### config.mk
export PLATFORM = asap7
export DESIGN_NAME = mcs51_intc_flat
export DESIGN_NICKNAME = d
export VERILOG_FILES = /design/src/rtl/mcs51_pkg.sv /design/src/rtl/mcs51_intc_if.sv /design/src/rtl/mcs51_intc_sel.sv /design/src/rtl/mcs51_intc.sv /design/src/flat_wrapper.sv
export SDC_FILE = /design/constraint.sdc
export NUM_CORES = 1
export LEC_CHECK = 0
export CAP_MARGIN = 20
export CORE_ASPECT_RATIO = 0.8
export CORE_MARGIN = 2
export CORE_UTILIZATION = 65
export CORNER = BC
export DETAILED_ROUTE_END_ITERATION = 8
export DONT_BUFFER_PORTS = 1
export GPL_ROUTABILITY_DRIVEN = 0
export PLACE_DENSITY = 0.84
export SLEW_MARGIN = 10
export SYNTH_ARGS = -nofsm -noshare
export SYNTH_HDL_FRONTEND = slang
export SYNTH_HIERARCHICAL = 1
export SYNTH_MINIMUM_KEEP_SIZE = 0
export SYNTH_SLANG_ARGS = --single-unit
### constraint.sdc
# times in ps, capacitances in fF
create_clock -name clk -period 435 [get_ports clk]
set_input_delay 43.5 -clock clk [delete_from_list [all_inputs] [get_ports clk]]
set_output_delay 43.5 -clock clk [all_outputs]
set_load 10 [all_outputs]
### src/rtl/mcs51_pkg.sv
// Shared types and constants for the MCS-51 two-level interrupt controller:
// source encoding, vector addresses and IE/IP bit positions.
package mcs51_pkg;

    typedef enum logic [2:0] {
        SRC_INT0   = 3'd0,
        SRC_T0     = 3'd1,
        SRC_INT1   = 3'd2,
        SRC_T1     = 3'd3,
        SRC_SERIAL = 3'd4
    } intc_src_e;

    localparam logic [15:0] VEC_INT0   = 16'h0003;
    localparam logic [15:0] VEC_T0     = 16'h000B;
    localparam logic [15:0] VEC_INT1   = 16'h0013;
    localparam logic [15:0] VEC_T1     = 16'h001B;
    localparam logic [15:0] VEC_SERIAL = 16'h0023;

    localparam int IE_EX0 = 0;
    localparam int IE_ET0 = 1;
    localparam int IE_EX1 = 2;
    localparam int IE_ET1 = 3;
    localparam int IE_ES  = 4;
    localparam int IE_EA  = 7;

    localparam int IP_PX0 = 0;
    localparam int IP_PT0 = 1;
    localparam int IP_PX1 = 2;
    localparam int IP_PT1 = 3;
    localparam int IP_PS  = 4;

    function automatic logic [15:0] src_vec(input intc_src_e src);
        logic [15:0] vec;
        case (src)
            SRC_INT0:   vec = VEC_INT0;
            SRC_T0:     vec = VEC_T0;
            SRC_INT1:   vec = VEC_INT1;
            SRC_T1:     vec = VEC_T1;
            SRC_SERIAL: vec = VEC_SERIAL;
            default:    vec = VEC_INT0;
        endcase
        return vec;
    endfunction

endpackage

### src/rtl/mcs51_intc_if.sv
// Core-side handshake of the interrupt controller: request/vector out,
// acknowledge/RETI in, plus service status.
interface mcs51_intc_if;
    logic        int_ack;
    logic        reti_pulse;
    logic        int_req;
    logic [15:0] int_vector;
    logic        int_prio;
    logic [1:0]  in_service;
    logic        spurious_ack;

    modport master (
        output int_ack, reti_pulse,
        input  int_req, int_vector, int_prio, in_service, spurious_ack
    );

    modport slave (
        input  int_ack, reti_pulse,
        output int_req, int_vector, int_prio, in_service, spurious_ack
    );
endinterface

### src/rtl/mcs51_intc_sel.sv
// Fixed-priority encoder for one priority level: bit 0 (INT0) wins,
// bit 4 (SERIAL) loses.
module mcs51_intc_sel
    import mcs51_pkg::*;
(
    input  logic [4:0]  act_i,
    output logic        valid_o,
    output intc_src_e   src_o,
    output logic [15:0] vec_o
);

    intc_src_e src_s;

    // Pick the lowest-numbered active source and map it to its vector.
    always_comb begin
        valid_o = |act_i;
        if (act_i[0]) begin
            src_s = SRC_INT0;
        end else if (act_i[1]) begin
            src_s = SRC_T0;
        end else if (act_i[2]) begin
            src_s = SRC_INT1;
        end else if (act_i[3]) begin
            src_s = SRC_T1;
        end else if (act_i[4]) begin
            src_s = SRC_SERIAL;
        end else begin
            src_s = SRC_INT0;
        end
        src_o = src_s;
        vec_o = src_vec(src_s);
    end

endmodule

### src/rtl/mcs51_intc.sv
// Two-level MCS-51 interrupt controller: registered request/vector/priority,
// per-level in-service tracking, flag-clear pulses and post-RETI hold-off.
module mcs51_intc
    import mcs51_pkg::*;
#(
    parameter int RETI_HOLDOFF = 2,
    parameter int NUM_SRC      = 5
) (
    input  logic         clk,
    input  logic         reset_n,
    mcs51_intc_if.slave  core,
    input  logic [7:0]   ie,
    input  logic [7:0]   ip,
    input  logic         flag_ie0,
    input  logic         flag_tf0,
    input  logic         flag_ie1,
    input  logic         flag_tf1,
    input  logic         flag_ri,
    input  logic         flag_ti,
    input  logic         it0,
    input  logic         it1,
    output logic         clr_ie0,
    output logic         clr_tf0,
    output logic         clr_ie1,
    output logic         clr_tf1
);

    localparam int HOLD_W = (RETI_HOLDOFF > 1) ? $clog2(RETI_HOLDOFF + 1) : 1;

    logic [NUM_SRC-1:0] act_s, hi_act_s, lo_act_s;
    logic               hi_vld_s, lo_vld_s, ack_ok_s;
    intc_src_e          hi_src_s, lo_src_s;
    logic [15:0]        hi_vec_s, lo_vec_s;
    logic [1:0]         is_reti_s;
    logic               unused_s;

    logic              int_req_d, int_req_q;
    logic [15:0]       int_vector_d, int_vector_q;
    logic              int_prio_d, int_prio_q;
    intc_src_e         src_d, src_q;
    logic [1:0]        in_service_d, in_service_q;
    logic [HOLD_W-1:0] hold_d, hold_q;
    logic              spurious_d, spurious_q;
    logic              clr_ie0_d, clr_ie0_q, clr_tf0_d, clr_tf0_q;
    logic              clr_ie1_d, clr_ie1_q, clr_tf1_d, clr_tf1_q;

    assign act_s    = {flag_ri | flag_ti, flag_tf1, flag_ie1, flag_tf0, flag_ie0}
                    & ie[NUM_SRC-1:0] & {NUM_SRC{ie[IE_EA]}};
    assign hi_act_s = act_s & ip[NUM_SRC-1:0];
    assign lo_act_s = act_s & ~ip[NUM_SRC-1:0];
    assign unused_s = ^{ie[6:5], ip[7:5]};

    mcs51_intc_sel u_sel_hi (
        .act_i   (hi_act_s),
        .valid_o (hi_vld_s),
        .src_o   (hi_src_s),
        .vec_o   (hi_vec_s)
    );

    mcs51_intc_sel u_sel_lo (
        .act_i   (lo_act_s),
        .valid_o (lo_vld_s),
        .src_o   (lo_src_s),
        .vec_o   (lo_vec_s)
    );

    // Next-state: RETI before ACK, then pick against the post-update
    // in-service state so an acked level is masked in the following cycle.
    always_comb begin
        ack_ok_s = core.int_ack & int_req_q;

        if (core.reti_pulse && in_service_q[1]) begin
            is_reti_s = {1'b0, in_service_q[0]};
        end else if (core.reti_pulse && in_service_q[0]) begin
            is_reti_s = 2'b00;
        end else begin
            is_reti_s = in_service_q;
        end

        if (ack_ok_s) begin
            in_service_d = is_reti_s | (int_prio_q ? 2'b10 : 2'b01);
        end else begin
            in_service_d = is_reti_s;
        end

        if (core.reti_pulse) begin
            hold_d = HOLD_W'(RETI_HOLDOFF);
        end else if (hold_q != {HOLD_W{1'b0}}) begin
            hold_d = hold_q - {{(HOLD_W-1){1'b0}}, 1'b1};
        end else begin
            hold_d = hold_q;
        end

        int_req_d    = 1'b0;
        int_vector_d = int_vector_q;
        int_prio_d   = int_prio_q;
        src_d        = src_q;
        if (hold_d != {HOLD_W{1'b0}}) begin
            int_req_d = 1'b0;
        end else if (hi_vld_s && !in_service_d[1]) begin
            int_req_d    = 1'b1;
            int_vector_d = hi_vec_s;
            int_prio_d   = 1'b1;
            src_d        = hi_src_s;
        end else if (lo_vld_s && (in_service_d == 2'b00)) begin
            int_req_d    = 1'b1;
            int_vector_d = lo_vec_s;
            int_prio_d   = 1'b0;
            src_d        = lo_src_s;
        end else begin
            int_req_d = 1'b0;
        end

        // External-interrupt flags are only hardware-cleared when edge-triggered.
        clr_ie0_d  = ack_ok_s & (src_q == SRC_INT0) & it0;
        clr_tf0_d  = ack_ok_s & (src_q == SRC_T0);
        clr_ie1_d  = ack_ok_s & (src_q == SRC_INT1) & it1;
        clr_tf1_d  = ack_ok_s & (src_q == SRC_T1);
        spurious_d = spurious_q | (core.int_ack & ~int_req_q);
    end

    // State and output registers.
    always_ff @(posedge clk or negedge reset_n) begin
        if (!reset_n) begin
            int_req_q    <= 1'b0;
            int_vector_q <= 16'h0000;
            int_prio_q   <= 1'b0;
            src_q        <= SRC_INT0;
            in_service_q <= 2'b00;
            hold_q       <= {HOLD_W{1'b0}};
            spurious_q   <= 1'b0;
            clr_ie0_q    <= 1'b0;
            clr_tf0_q    <= 1'b0;
            clr_ie1_q    <= 1'b0;
            clr_tf1_q    <= 1'b0;
        end else begin
            int_req_q    <= int_req_d;
            int_vector_q <= int_vector_d;
            int_prio_q   <= int_prio_d;
            src_q        <= src_d;
            in_service_q <= in_service_d;
            hold_q       <= hold_d;
            spurious_q   <= spurious_d;
            clr_ie0_q    <= clr_ie0_d;
            clr_tf0_q    <= clr_tf0_d;
            clr_ie1_q    <= clr_ie1_d;
            clr_tf1_q    <= clr_tf1_d;
        end
    end

    assign core.int_req      = int_req_q;
    assign core.int_vector   = int_vector_q;
    assign core.int_prio     = int_prio_q;
    assign core.in_service   = in_service_q;
    assign core.spurious_ack = spurious_q;
    assign clr_ie0           = clr_ie0_q;
    assign clr_tf0           = clr_tf0_q;
    assign clr_ie1           = clr_ie1_q;
    assign clr_tf1           = clr_tf1_q;

endmodule

### src/flat_wrapper.sv
// flat-port wrapper written by rule: the top's interface ports become plain ports
module mcs51_intc_flat import mcs51_pkg::*;
#(
    parameter int RETI_HOLDOFF = 2,
    parameter int NUM_SRC      = 5
)
  (clk, reset_n, ie, ip, flag_ie0, flag_tf0, flag_ie1, flag_tf1, flag_ri, flag_ti, it0, it1, clr_ie0, clr_tf0, clr_ie1, clr_tf1, core_int_ack, core_reti_pulse, core_int_req, core_int_vector, core_int_prio, core_in_service, core_spurious_ack);
  mcs51_intc_if core_i ();
  input  logic clk;
  input  logic reset_n;
  input  logic [7:0] ie;
  input  logic [7:0] ip;
  input  logic flag_ie0;
  input  logic flag_tf0;
  input  logic flag_ie1;
  input  logic flag_tf1;
  input  logic flag_ri;
  input  logic flag_ti;
  input  logic it0;
  input  logic it1;
  output logic clr_ie0;
  output logic clr_tf0;
  output logic clr_ie1;
  output logic clr_tf1;
  input wire logic [$bits(core_i.int_ack)-1:0] core_int_ack;
  input wire logic [$bits(core_i.reti_pulse)-1:0] core_reti_pulse;
  output wire logic [$bits(core_i.int_req)-1:0] core_int_req;
  output wire logic [$bits(core_i.int_vector)-1:0] core_int_vector;
  output wire logic [$bits(core_i.int_prio)-1:0] core_int_prio;
  output wire logic [$bits(core_i.in_service)-1:0] core_in_service;
  output wire logic [$bits(core_i.spurious_ack)-1:0] core_spurious_ack;
  assign core_i.int_ack = core_int_ack;
  assign core_i.reti_pulse = core_reti_pulse;
  assign core_int_req = core_i.int_req;
  assign core_int_vector = core_i.int_vector;
  assign core_int_prio = core_i.int_prio;
  assign core_in_service = core_i.in_service;
  assign core_spurious_ack = core_i.spurious_ack;
  mcs51_intc #(.RETI_HOLDOFF(RETI_HOLDOFF), .NUM_SRC(NUM_SRC)) u_core (.clk(clk), .reset_n(reset_n), .core(core_i), .ie(ie), .ip(ip), .flag_ie0(flag_ie0), .flag_tf0(flag_tf0), .flag_ie1(flag_ie1), .flag_tf1(flag_tf1), .flag_ri(flag_ri), .flag_ti(flag_ti), .it0(it0), .it1(it1), .clr_ie0(clr_ie0), .clr_tf0(clr_tf0), .clr_ie1(clr_ie1), .clr_tf1(clr_tf1));
endmodule
==> results.py, run 1 <==
metrics = {
    "status": {
        "status": "finished, final reports clean",
    },
    "pwr": {
        "switching_power_mw": 0.1872,
        "p_total_mw": 0.3841,
        "swShare_pct": 48.75,
        "p_clk_share_pct": 21.1,
        "internal_power_mw": 0.1968,
        "seq_power_share_pct": 39.2,
        "leakage_nw": 14.11,
        "comb_power_share_pct": 39.7,
        "ir_drop_uv": 3327,
        "powerDensity_nw_per_um2": 12540,
    },
    "timing": {
        "tightestPinTransition_ps": 105.4,
        "fin_crit_ps": 282.6,
        "drv_slew": 0,
        "rsz0062_at_grt": "no",
        "fin_setup_tns_ps": 0,
        "setup_viol": 0,
        "finClkSkew_ps": 2.940,
        "max_freq_mhz": 3538,
        "finalHoldViolCount": 0,
        "relSlewSlack_pct": 67.07,
        "fin_crit_sh_pct": 64.97,
    },
    "synthesis": {
        "ys_seq_elements": 30,
        "ys_warn_count": 35,
        "syn_area_um2": 30.05,
        "netlist_instances": 244,
        "ys_async_sr_fraction_pct": 100.0,
        "synth_ff_type": "DFFASRHQNx1",
        "syn_area_per_cell_um2": 0.1232,
        "seq_area_frac_synth_pct": 37.85,
        "synth_cell_types": 27,
    },
    "clock_network": {
        "clk_root_buffer_cell": "BUFx2",
        "ctsHtreeMaxLevel": 2,
        "cts_buffers": 5,
        "cts.path.max_buffers": 2,
        "clkSinkCount": 30,
        "clock_latency_ps": 37,
        "cts_setup_buffers": 0,
        "path_clk_slew_ps": 23,
        "cts_tree": "done",
    },
    "floorplan": {
        "dieArea_um2": 117.0,
        "start_util_pct": 70.61,
        "num_rows": 21,
        "core_area_um2": 42.56,
        "io_pins": 53,
        "die_h_um": 10.08,
        "die_w_um": 11.60,
    },
    "cells_and_area": {
        "utilization_pct": 71.98,
        "layout-drive-gt1-share_pct": 10.73,
        "fillers": 256,
        "nets": 288,
        "syn_to_final_growth_pct": 1.942,
        "insertedDiodeCount": 0,
    },
    "routing": {
        "wl_per_cell_um": 1.634,
        "drtIter0Drc": 42,
        "wirelength_um": 495,
        "first_pass_iters": 3,
        "vias": 1840,
        "vias_per_cell": 6.073,
        "ant_nets": 0,
        "drc": 0,
    },
    "global_routing": {
        "grt_max_degree": 31,
        "track_usage_pct": 5.276,
        "busiest_layer": "M2",
        "use_m2_pct": 11.05,
        "grtUsagem3_pct": 9.987,
        "grt.overflow.total": 0,
        "grt_use_m4_pct": 3.348,
        "grt_pass1_wl_um": 811,
        "grt_pass1_vias": 1737,
    },
    "placed_design": {
        "dp_hpwl_um": 393.5,
        "io_buffers": 0,
    },
    "setup_path": {
        "worstSetupStartpointType": "flop",
        "required_ps": 467,
        "end_kind": "flop",
        "worstPathMaxFanout": 20,
        "reg2reg_slack_ps": 152,
        "cp.arrival_ps": 315,
        "crit_type": "flop to flop",
    },
    "flow_run": {
        "maxCapViolCount": 0,
    },
    "hold_path": {
        "hold_path.class": "input pin to flop",
    },
}
power groups by stage:
stage | clock network [mW] | logic (mW) | registers (mW)
floorplan | 0 | 0.159 | 0.151
global placement | 0 | 0.150 | 0.153
detailed placement | 0 | 0.151 | 0.154
CTS | 0.0811 | 0.154 | 0.151
global route | 0.0849 | 0.158 | 0.153
finish | 0.0809 | 0.152 | 0.151
registers in the layout (all words and copies together), names as in the netlist:
| signal | cells |
|---|---|
| u_core/core.in_service | 2 |
| u_core/core.int_vector | 16 |
| u_core/clr_tf1 | 1 |
| u_core/core.int_prio | 1 |
| u_core/core.spurious_ack | 1 |
| u_core/src_q | 3 |
| u_core/clr_ie0 | 1 |
| u_core/clr_tf0 | 1 |
| u_core/core.int_req | 1 |
| u_core/clr_ie1 | 1 |
| u_core/hold_q | 2 |
critical path, stage by stage, from the launching register on:
cell	delay, ps
DFFASRHQNx1	57
INVx2	28
OR3x1	27
AO21x1	49
NAND2x1	65
BUFx3	36
AOI21x1	10
cells in the mapped netlist (2+ instances only):
cell type / number / area (µm²)
AND2x2: 3 / 0.2624
AND4x1: 29 / 2.960
AND5x1: 2 / 0.2333
AO21x1: 4 / 0.3499
AOI21x1: 23 / 2.683
BUFx2: 34 / 2.479
BUFx3: 4 / 0.3499
BUFx6f: 6 / 0.8748
DFFASRHQNx1: 30 / 11.37
INVx1: 36 / 1.575
INVx2: 6 / 0.3499
NAND2x1: 39 / 3.412
NOR2x1: 5 / 0.4374
OA21x2: 3 / 0.3062
OAI21x1: 2 / 0.2333
OR5x1: 4 / 0.4666
TIEHIx1: 3 / 0.1312
TIELOx1: 2 / 0.08748
cells in the final DEF, fill, tap and decap left out:
master,Yosys,layout
AO32x1,1,1
AOI21x1,23,23
TIEHIx1,3,34
NAND2x1,39,39
INVx4,0,1
AND5x1,2,2
BUFx2,34,7
NOR2x1,5,5
OR3x1,1,1
BUFx8,0,1
INVx2,6,6
AND4x1,29,29
OA21x2,3,3
AND3x1,1,1
OR5x1,4,4
DFFASRHQNx1,30,30
OA211x2,1,1
NOR3x2,1,1
BUFx3,4,1
BUFx12,0,1
AND2x2,3,3
INVx3,1,1
INVx1,36,36
OA31x2,1,1
AO21x1,4,4
TIELOx1,2,22
OAI21x1,2,2
AO31x2,1,1
path summary, 6_finish.rpt:
check	cells after the start	start	to
worst min-delay path	1	core_int_ack	u_core/core.spurious_ack
min in group asynchronous	1	reset_n	u_core/core.int_vector[0]
worst max register to register	6	u_core/core.int_prio	u_core/core.int_vector[7]
max in group asynchronous	1	reset_n	u_core/core.int_vector[3]
worst max-delay path	6	u_core/core.int_prio	u_core/core.int_vector[7]
worst min register to register	1	u_core/hold_q[0]	u_core/hold_q[1]
cell type report:
type	instances	area, µm²	area share, %
Clock buffer	7	0.7727	2.523
Clock inverter	1	0.08748	0.2856
Inverter	43	1.997	6.521
Multi-Input combinational cell	121	12.50	40.79
Sequential cell	30	11.37	37.13
Tap cell	42	1.225	3.998
Tie cell	56	2.449	7.996
Timing Repair Buffer	3	0.2333	0.7615
repair_timing:
item | CTS | global route
gates resized for setup | 0 | 0
hold buffers | 1 | 1
endpoints found under the hold margin | 30 | 1
setup endpoints to repair | 0 | 0
cell families after synthesis:
kind of cell,share of synthesized area (%)
buf+inv,19.84
flops,37.85
compound gates,14.17
simple gates,27.41
other cells,0.7278
per-stage QoR:
step,setup WS (ps),cell area (µm²),hold WS (ps),instances
final,152.4,30.63,5.402,303
after global routing,144.1,30.63,3.001,303
after CTS,155.4,30.56,0.8003,302
after detailed placement,134.3,29.63,27.42,293
after global placement,135.3,29.63,27.38,293
after floorplan,177.5,32.28,26.60,295
per-layer routing:
layer  vias up  share of wire [%]  wire length [µm]
M2         967                 36               179
M4          24                 14                67
M6           0                  0                 0
M5           0                4.8                24
M7           -                  0                 0
M1         733                  -                 -
M3         116                 45               224
Power figures use the tool's default switching activity.
==> run 2, diff against run 1 <==
--- a/config.mk
+++ b/config.mk
@@ -8,12 +8,12 @@
 export CAP_MARGIN = 20
 export CORE_ASPECT_RATIO = 0.8
 export CORE_MARGIN = 2
-export CORE_UTILIZATION = 65
+export CORE_UTILIZATION = 64
 export CORNER = BC
 export DETAILED_ROUTE_END_ITERATION = 8
 export DONT_BUFFER_PORTS = 1
 export GPL_ROUTABILITY_DRIVEN = 0
-export PLACE_DENSITY = 0.84
+export PLACE_DENSITY = 0.82
 export SLEW_MARGIN = 10
 export SYNTH_ARGS = -nofsm -noshare
 export SYNTH_HDL_FRONTEND = slang
==> constraint.sdc (replaced) <==
# times in ps, capacitances in fF
create_clock -name clk -period 300 [get_ports clk]
set_input_delay 30 -clock clk [delete_from_list [all_inputs] [get_ports clk]]
set_output_delay 30 -clock clk [all_outputs]
set_load 10 [all_outputs]
==> run 2 against run 1 <==
  * Die area up 0.98%
  * Flip-flop and latch count unchanged
  * Register-to-register slack worse by 77 ps
  * Global-route usage up 0.13 points
  * Worst hold slack worse by 2.0 ps
  * Sequential share of layout area down 0.57 points
  * Critical path depth unchanged
==> results.py, run 2 (same netlist as run 1, synthesis figures left out) <==
metrics = {
    "timing": {
        "finalHoldViolCount": 0,
        "rsz0062_at_grt": "no",
        "fin_crit_ps": 224.7,
        "fin_crit_sh_pct": 74.91,
        "tightestPinTransition_ps": 94.85,
        "finClkSkew_ps": 2.541,
        "max_freq_mhz": 4450,
        "setup_ws_ps": 75.27,
        "drv_slew": 0,
        "setup_viol": 0,
        "relSlewSlack_pct": 70.36,
        "fin_setup_tns_ps": 0,
    },
    "routing": {
        "wirelength_um": 505,
        "drtIter0Drc": 69,
        "wl_m2_um": 166,
        "first_pass_iters": 3,
        "vias_per_cell": 6.159,
        "wl_m4_um": 79,
        "m3RoutedLength_um": 224,
        "vias": 1903,
        "ant_nets": 0,
        "wl_per_cell_um": 1.634,
        "drc": 0,
    },
    "cells_and_area": {
        "syn_to_final_growth_pct": 3.543,
        "final_cell_mix": "NAND2x1 (39), INVx1 (36), TIEHIx1 (34)",
        "utilization_pct": 69.29,
        "insertedDiodeCount": 0,
        "final_common_cell": "NAND2x1",
        "largest_reg_flops": 16,
        "layout-drive-gt1-share_pct": 12.08,
        "nets": 293,
    },
    "placed_design": {
        "dp_slack_ps": 64.98,
        "io_buffers": 0,
        "dp_hpwl_um": 395.7,
    },
    "clock_network": {
        "cts_buffers": 5,
        "path_clk_slew_ps": 21,
        "cts_tree": "done",
        "post_cts_resized": 0,
        "clkSinkCount": 30,
        "clk_root_buffer_cell": "BUFx2",
        "clock_latency_ps": 36,
        "cts.path.max_buffers": 2,
        "cts_setup_buffers": 0,
        "ctsHtreeMaxLevel": 2,
    },
    "setup_path": {
        "r2r-start": "u_core/core.int_prio",
        "end_kind": "flop",
        "worstPathMaxFanout": 12,
        "required_ps": 332,
        "worstSetupStartpointType": "flop",
        "crit_type": "flop to flop",
        "cp.arrival_ps": 257,
        "critical_path.startpoint": "u_core/core.int_prio",
    },
    "pwr": {
        "powerDensity_nw_per_um2": 18040,
        "p_total_mw": 0.5613,
        "ir_drop_uv": 5136,
        "leakage_nw": 14.51,
    },
    "floorplan": {
        "io_pins": 53,
        "num_rows": 22,
        "dieArea_um2": 118.1,
        "die_w_um": 11.66,
        "die_h_um": 10.13,
        "start_util_pct": 66.92,
        "core_area_um2": 44.91,
    },
    "global_routing": {
        "grt_pass1_wl_um": 835,
        "grt.overflow.total": 0,
        "grt_max_degree": 31,
        "grt_pass1_vias": 1801,
        "track_usage_pct": 5.401,
    },
    "hold_path": {
        "min_from": "core_int_ack",
        "hold_path.class": "input pin to flop",
    },
    "status": {
        "status": "finished, final reports clean",
    },
    "flow_run": {
        "maxCapViolCount": 0,
    },
}
[run 2: changes by cell type in the layout (fill, tap and decap cells not counted), sizes merged]
cell | previous run | this run
BUF | 10 | 15
INV | 44 | 43
[run 2: final timing paths]
path                       depth (start not counted)  slack, ps                         to
max reg2reg                                        6         75  u_core/core.int_vector[7]
min                                                1          3  u_core/core.in_service[1]
max in group asynchronous                          1        274  u_core/core.int_vector[2]
min reg2reg                                        1         38           u_core/hold_q[1]
max                                                6         75  u_core/core.int_vector[7]
min in group asynchronous                          1          5           u_core/hold_q[0]
[run 2: final cells by class]
class | count | area [µm²]
tie | 56 | 2.449
multi-input combinational | 121 | 12.50
fill | 268 | 13.79
inverter | 43 | 1.997
timing repair buffer | 8 | 0.6853
clock buffer | 7 | 0.8311
tap | 44 | 1.283
sequential | 30 | 11.37
[run 2: critical path, cell delays in order (launching register included)]
cell	delay (ps)
DFFASRHQNx1	57
INVx2	31
AO32x1	34
NOR3x2	17
NAND2x1	40
BUFx6f	29
AOI21x1	9
[run 2: metal layers]
| layer | vias to the layer above | global-route usage, % | part of all wire, % |
|---|---|---|---|
| M7 | - | 0 | 0 |
| M3 | 141 | 10.13 | 44 |
| M1 | 742 | - | - |
| M5 | 0 | 2.146 | 6.9 |
| M2 | 989 | 10.57 | 33 |
| M4 | 31 | 3.756 | 16 |
| M6 | 0 | 0 | 0 |
[run 2: power breakdown]
part	internal [mW]	switching, mW	leakage [nW]
Combinational	0.0431	0.181	10.3
Clock	0.0672	0.0521	0.674
Sequential	0.183	0.0353	3.51
[run 2: stage by stage]
| step | std cells | instance area [µm²] | hold WS [ps] |
|---|---|---|---|
| after floorplan | 295 | 32.28 | 13.10 |
| after global placement | 297 | 29.92 | 13.85 |
| after detailed placement | 297 | 29.92 | 13.93 |
| after CTS | 309 | 31.11 | 2.425 |
| after global routing | 309 | 31.11 | 1.233 |
| final | 309 | 31.11 | 3.369 |
[run 2: timing repair]
action | CTS | global route
setup endpoints to repair | 0 | 0
hold buffers | 5 | 0
hold endpoints to repair | 36 | 0
==> run 3, diff against run 2 <==
==> constraint.sdc (replaced) <==
# times in ps, capacitances in fF
create_clock -name clk -period 230 [get_ports clk]
set_input_delay 23 -clock clk [delete_from_list [all_inputs] [get_ports clk]]
set_output_delay 23 -clock clk [all_outputs]
set_load 10 [all_outputs]
==> run 3 against run 2 <==
  * Largest power group unchanged
  * Clock skew grew 0.74 ps
  * Total power grew 31%
  * Cell area grew 3.0%
  * Setup slack lost 45 ps
  * First-iteration DRC count grew 1.4%
==> results.py, run 3 (same netlist as run 1, synthesis figures left out) <==
metrics = {
    "status": {
        "status": "finished, final reports clean",
    },
    "floorplan": {
        "dieArea_um2": 118.1,
        "start_util_pct": 66.92,
        "die_w_um": 11.66,
        "num_rows": 22,
        "io_pins": 53,
        "die_h_um": 10.13,
        "core_area_um2": 44.91,
    },
    "setup_path": {
        "r2r-end": "u_core/core.int_vector[14]",
        "crit_chain": "INVx2 -> AO32x1 -> NOR3x2 -> BUFx3 -> AND4x1 -> AOI21x1",
        "worstPathMaxFanout": 12,
        "cp_slowest_stage_delay_ps": 58,
        "reg2reg_slack_ps": 31,
        "required_ps": 253,
        "cp_slowest_cell": "DFFASRHQNx1",
        "crit_type": "flop to flop",
        "cp.arrival_ps": 222,
        "reg2reg_depth": 6,
        "r2r-start": "u_core/core.int_prio",
        "worstSetupStartpointType": "flop",
        "end_kind": "flop",
    },
    "routing": {
        "first_pass_iters": 2,
        "drc": 0,
        "vias": 1922,
        "vias_per_cell": 5.969,
        "drtIter0Drc": 70,
        "wl_per_cell_um": 1.562,
        "ant_nets": 0,
        "wirelength_um": 503,
    },
    "cells_and_area": {
        "largest_reg_flops": 16,
        "final_common_cell": "NAND2x1",
        "layout-drive-gt1-share_pct": 16.19,
        "instances_no_fill": 322,
        "syn_to_final_growth_pct": 6.697,
        "insertedDiodeCount": 0,
        "nets": 305,
        "fillers": 256,
        "final_area_um2": 32.06,
        "final_cell_mix": "NAND2x1 (39), INVx1 (36), TIEHIx1 (34)",
        "utilization_pct": 71.40,
    },
    "timing": {
        "rsz0062_at_grt": "no",
        "max_freq_mhz": 5016,
        "holdWs_ps": 1.496,
        "fin_crit_sh_pct": 86.68,
        "fin_setup_tns_ps": 0,
        "setup_ws_ps": 30.65,
        "fin_crit_ps": 199.4,
        "setup_viol": 0,
        "relSlewSlack_pct": 69.54,
        "finClkSkew_ps": 3.283,
        "tightestPinTransition_ps": 97.48,
        "drv_slew": 0,
        "finalHoldViolCount": 0,
    },
    "pwr": {
        "p_total_mw": 0.7379,
        "powerDensity_nw_per_um2": 23020,
        "ir_drop_uv": 6597,
        "leakage_nw": 15.26,
    },
    "hold_path": {
        "holdPathEnd": "u_core/hold_q[0]",
        "min_from": "core_reti_pulse",
        "hold_depth": 3,
        "hold_path.class": "input pin to flop",
    },
    "placed_design": {
        "dp.cells": 304,
        "placed_area_um2": 30.47,
        "dp_hpwl_um": 400.5,
        "io_buffers": 0,
        "dp_slack_ps": 23.08,
    },
    "global_routing": {
        "grt.overflow.total": 0,
        "track_usage_pct": 5.275,
        "grt_pass1_wl_um": 806,
        "grt_max_degree": 31,
        "grt_pass1_vias": 1691,
    },
    "clock_network": {
        "ctsHtreeMaxLevel": 2,
        "cts.path.max_buffers": 2,
        "clk_root_buffer_cell": "BUFx2",
        "path_clk_slew_ps": 22,
        "post_cts_resized": 0,
        "clock_latency_ps": 37,
        "cts_tree": "done",
        "cts_buffers": 5,
        "clkSinkCount": 30,
    },
    "flow_run": {
        "maxCapViolCount": 0,
    },
}
run 3: changes by cell type in the layout (fill, tap and decap cells not counted), sizes merged:
cell,change
INV,+1
BUF,+12
run 3: final cells by class:
type,count,area (µm²),share of cell area (%)
tie,56,2.449,7.640
multi-input combinational,121,12.50,38.97
sequential,30,11.37,35.47
clock inverter,1,0.08748,0.2729
tap,44,1.283,4.002
clock buffer,7,0.7727,2.410
timing repair buffer,20,1.604,5.002
inverter,43,1.997,6.230
run 3: worst max path at each step:
| stage | start | to | cells after the start |
|---|---|---|---|
| after floorplan | ie[7] | u_core/src_q[0] | 11 |
| after global placement | ie[4] | u_core/core.int_vector[5] | 8 |
| after global routing | u_core/core.int_prio | u_core/core.int_vector[0] | 6 |
| final | u_core/core.int_prio | u_core/core.int_vector[14] | 6 |
| after detailed placement | ie[4] | u_core/core.int_vector[5] | 8 |
| after CTS | u_core/core.int_prio | u_core/core.int_vector[2] | 6 |
run 3: worst max-delay path: cells and delay by family (launching register included):
| family | cells | cell delay [ps] |
|---|---|---|
| buffers and inverters | 2 | 43 |
| and+or+nand+nor | 2 | 43 |
| DFF | 1 | 58 |
| AOI/OAI and AO/OA | 2 | 38 |
run 3: per-layer routing:
layer / global-route usage, % / up-vias / wire length [µm]
M2: 12.11 / 1022 / 200
M6: 0 / 0 / 0
M5: 1.466 / 0 / 19
M7: 0 / - / 0
M1: - / 767 / -
M3: 9.067 / 114 / 214
M4: 3.316 / 19 / 69
run 3: power breakdown:
part | leakage [nW] | switching [mW] | internal, mW | total (mW)
logic | 11.1 | 0.237 | 0.0635 | 0.300
clock network | 0.663 | 0.0715 | 0.0806 | 0.152
registers | 3.51 | 0.0470 | 0.238 | 0.285
run 3: repair_timing:
| item | CTS | global route |
|---|---|---|
| hold endpoints to repair | 37 | 0 |
| setup buffers | 0 | 0 |
| hold buffers | 10 | 0 |
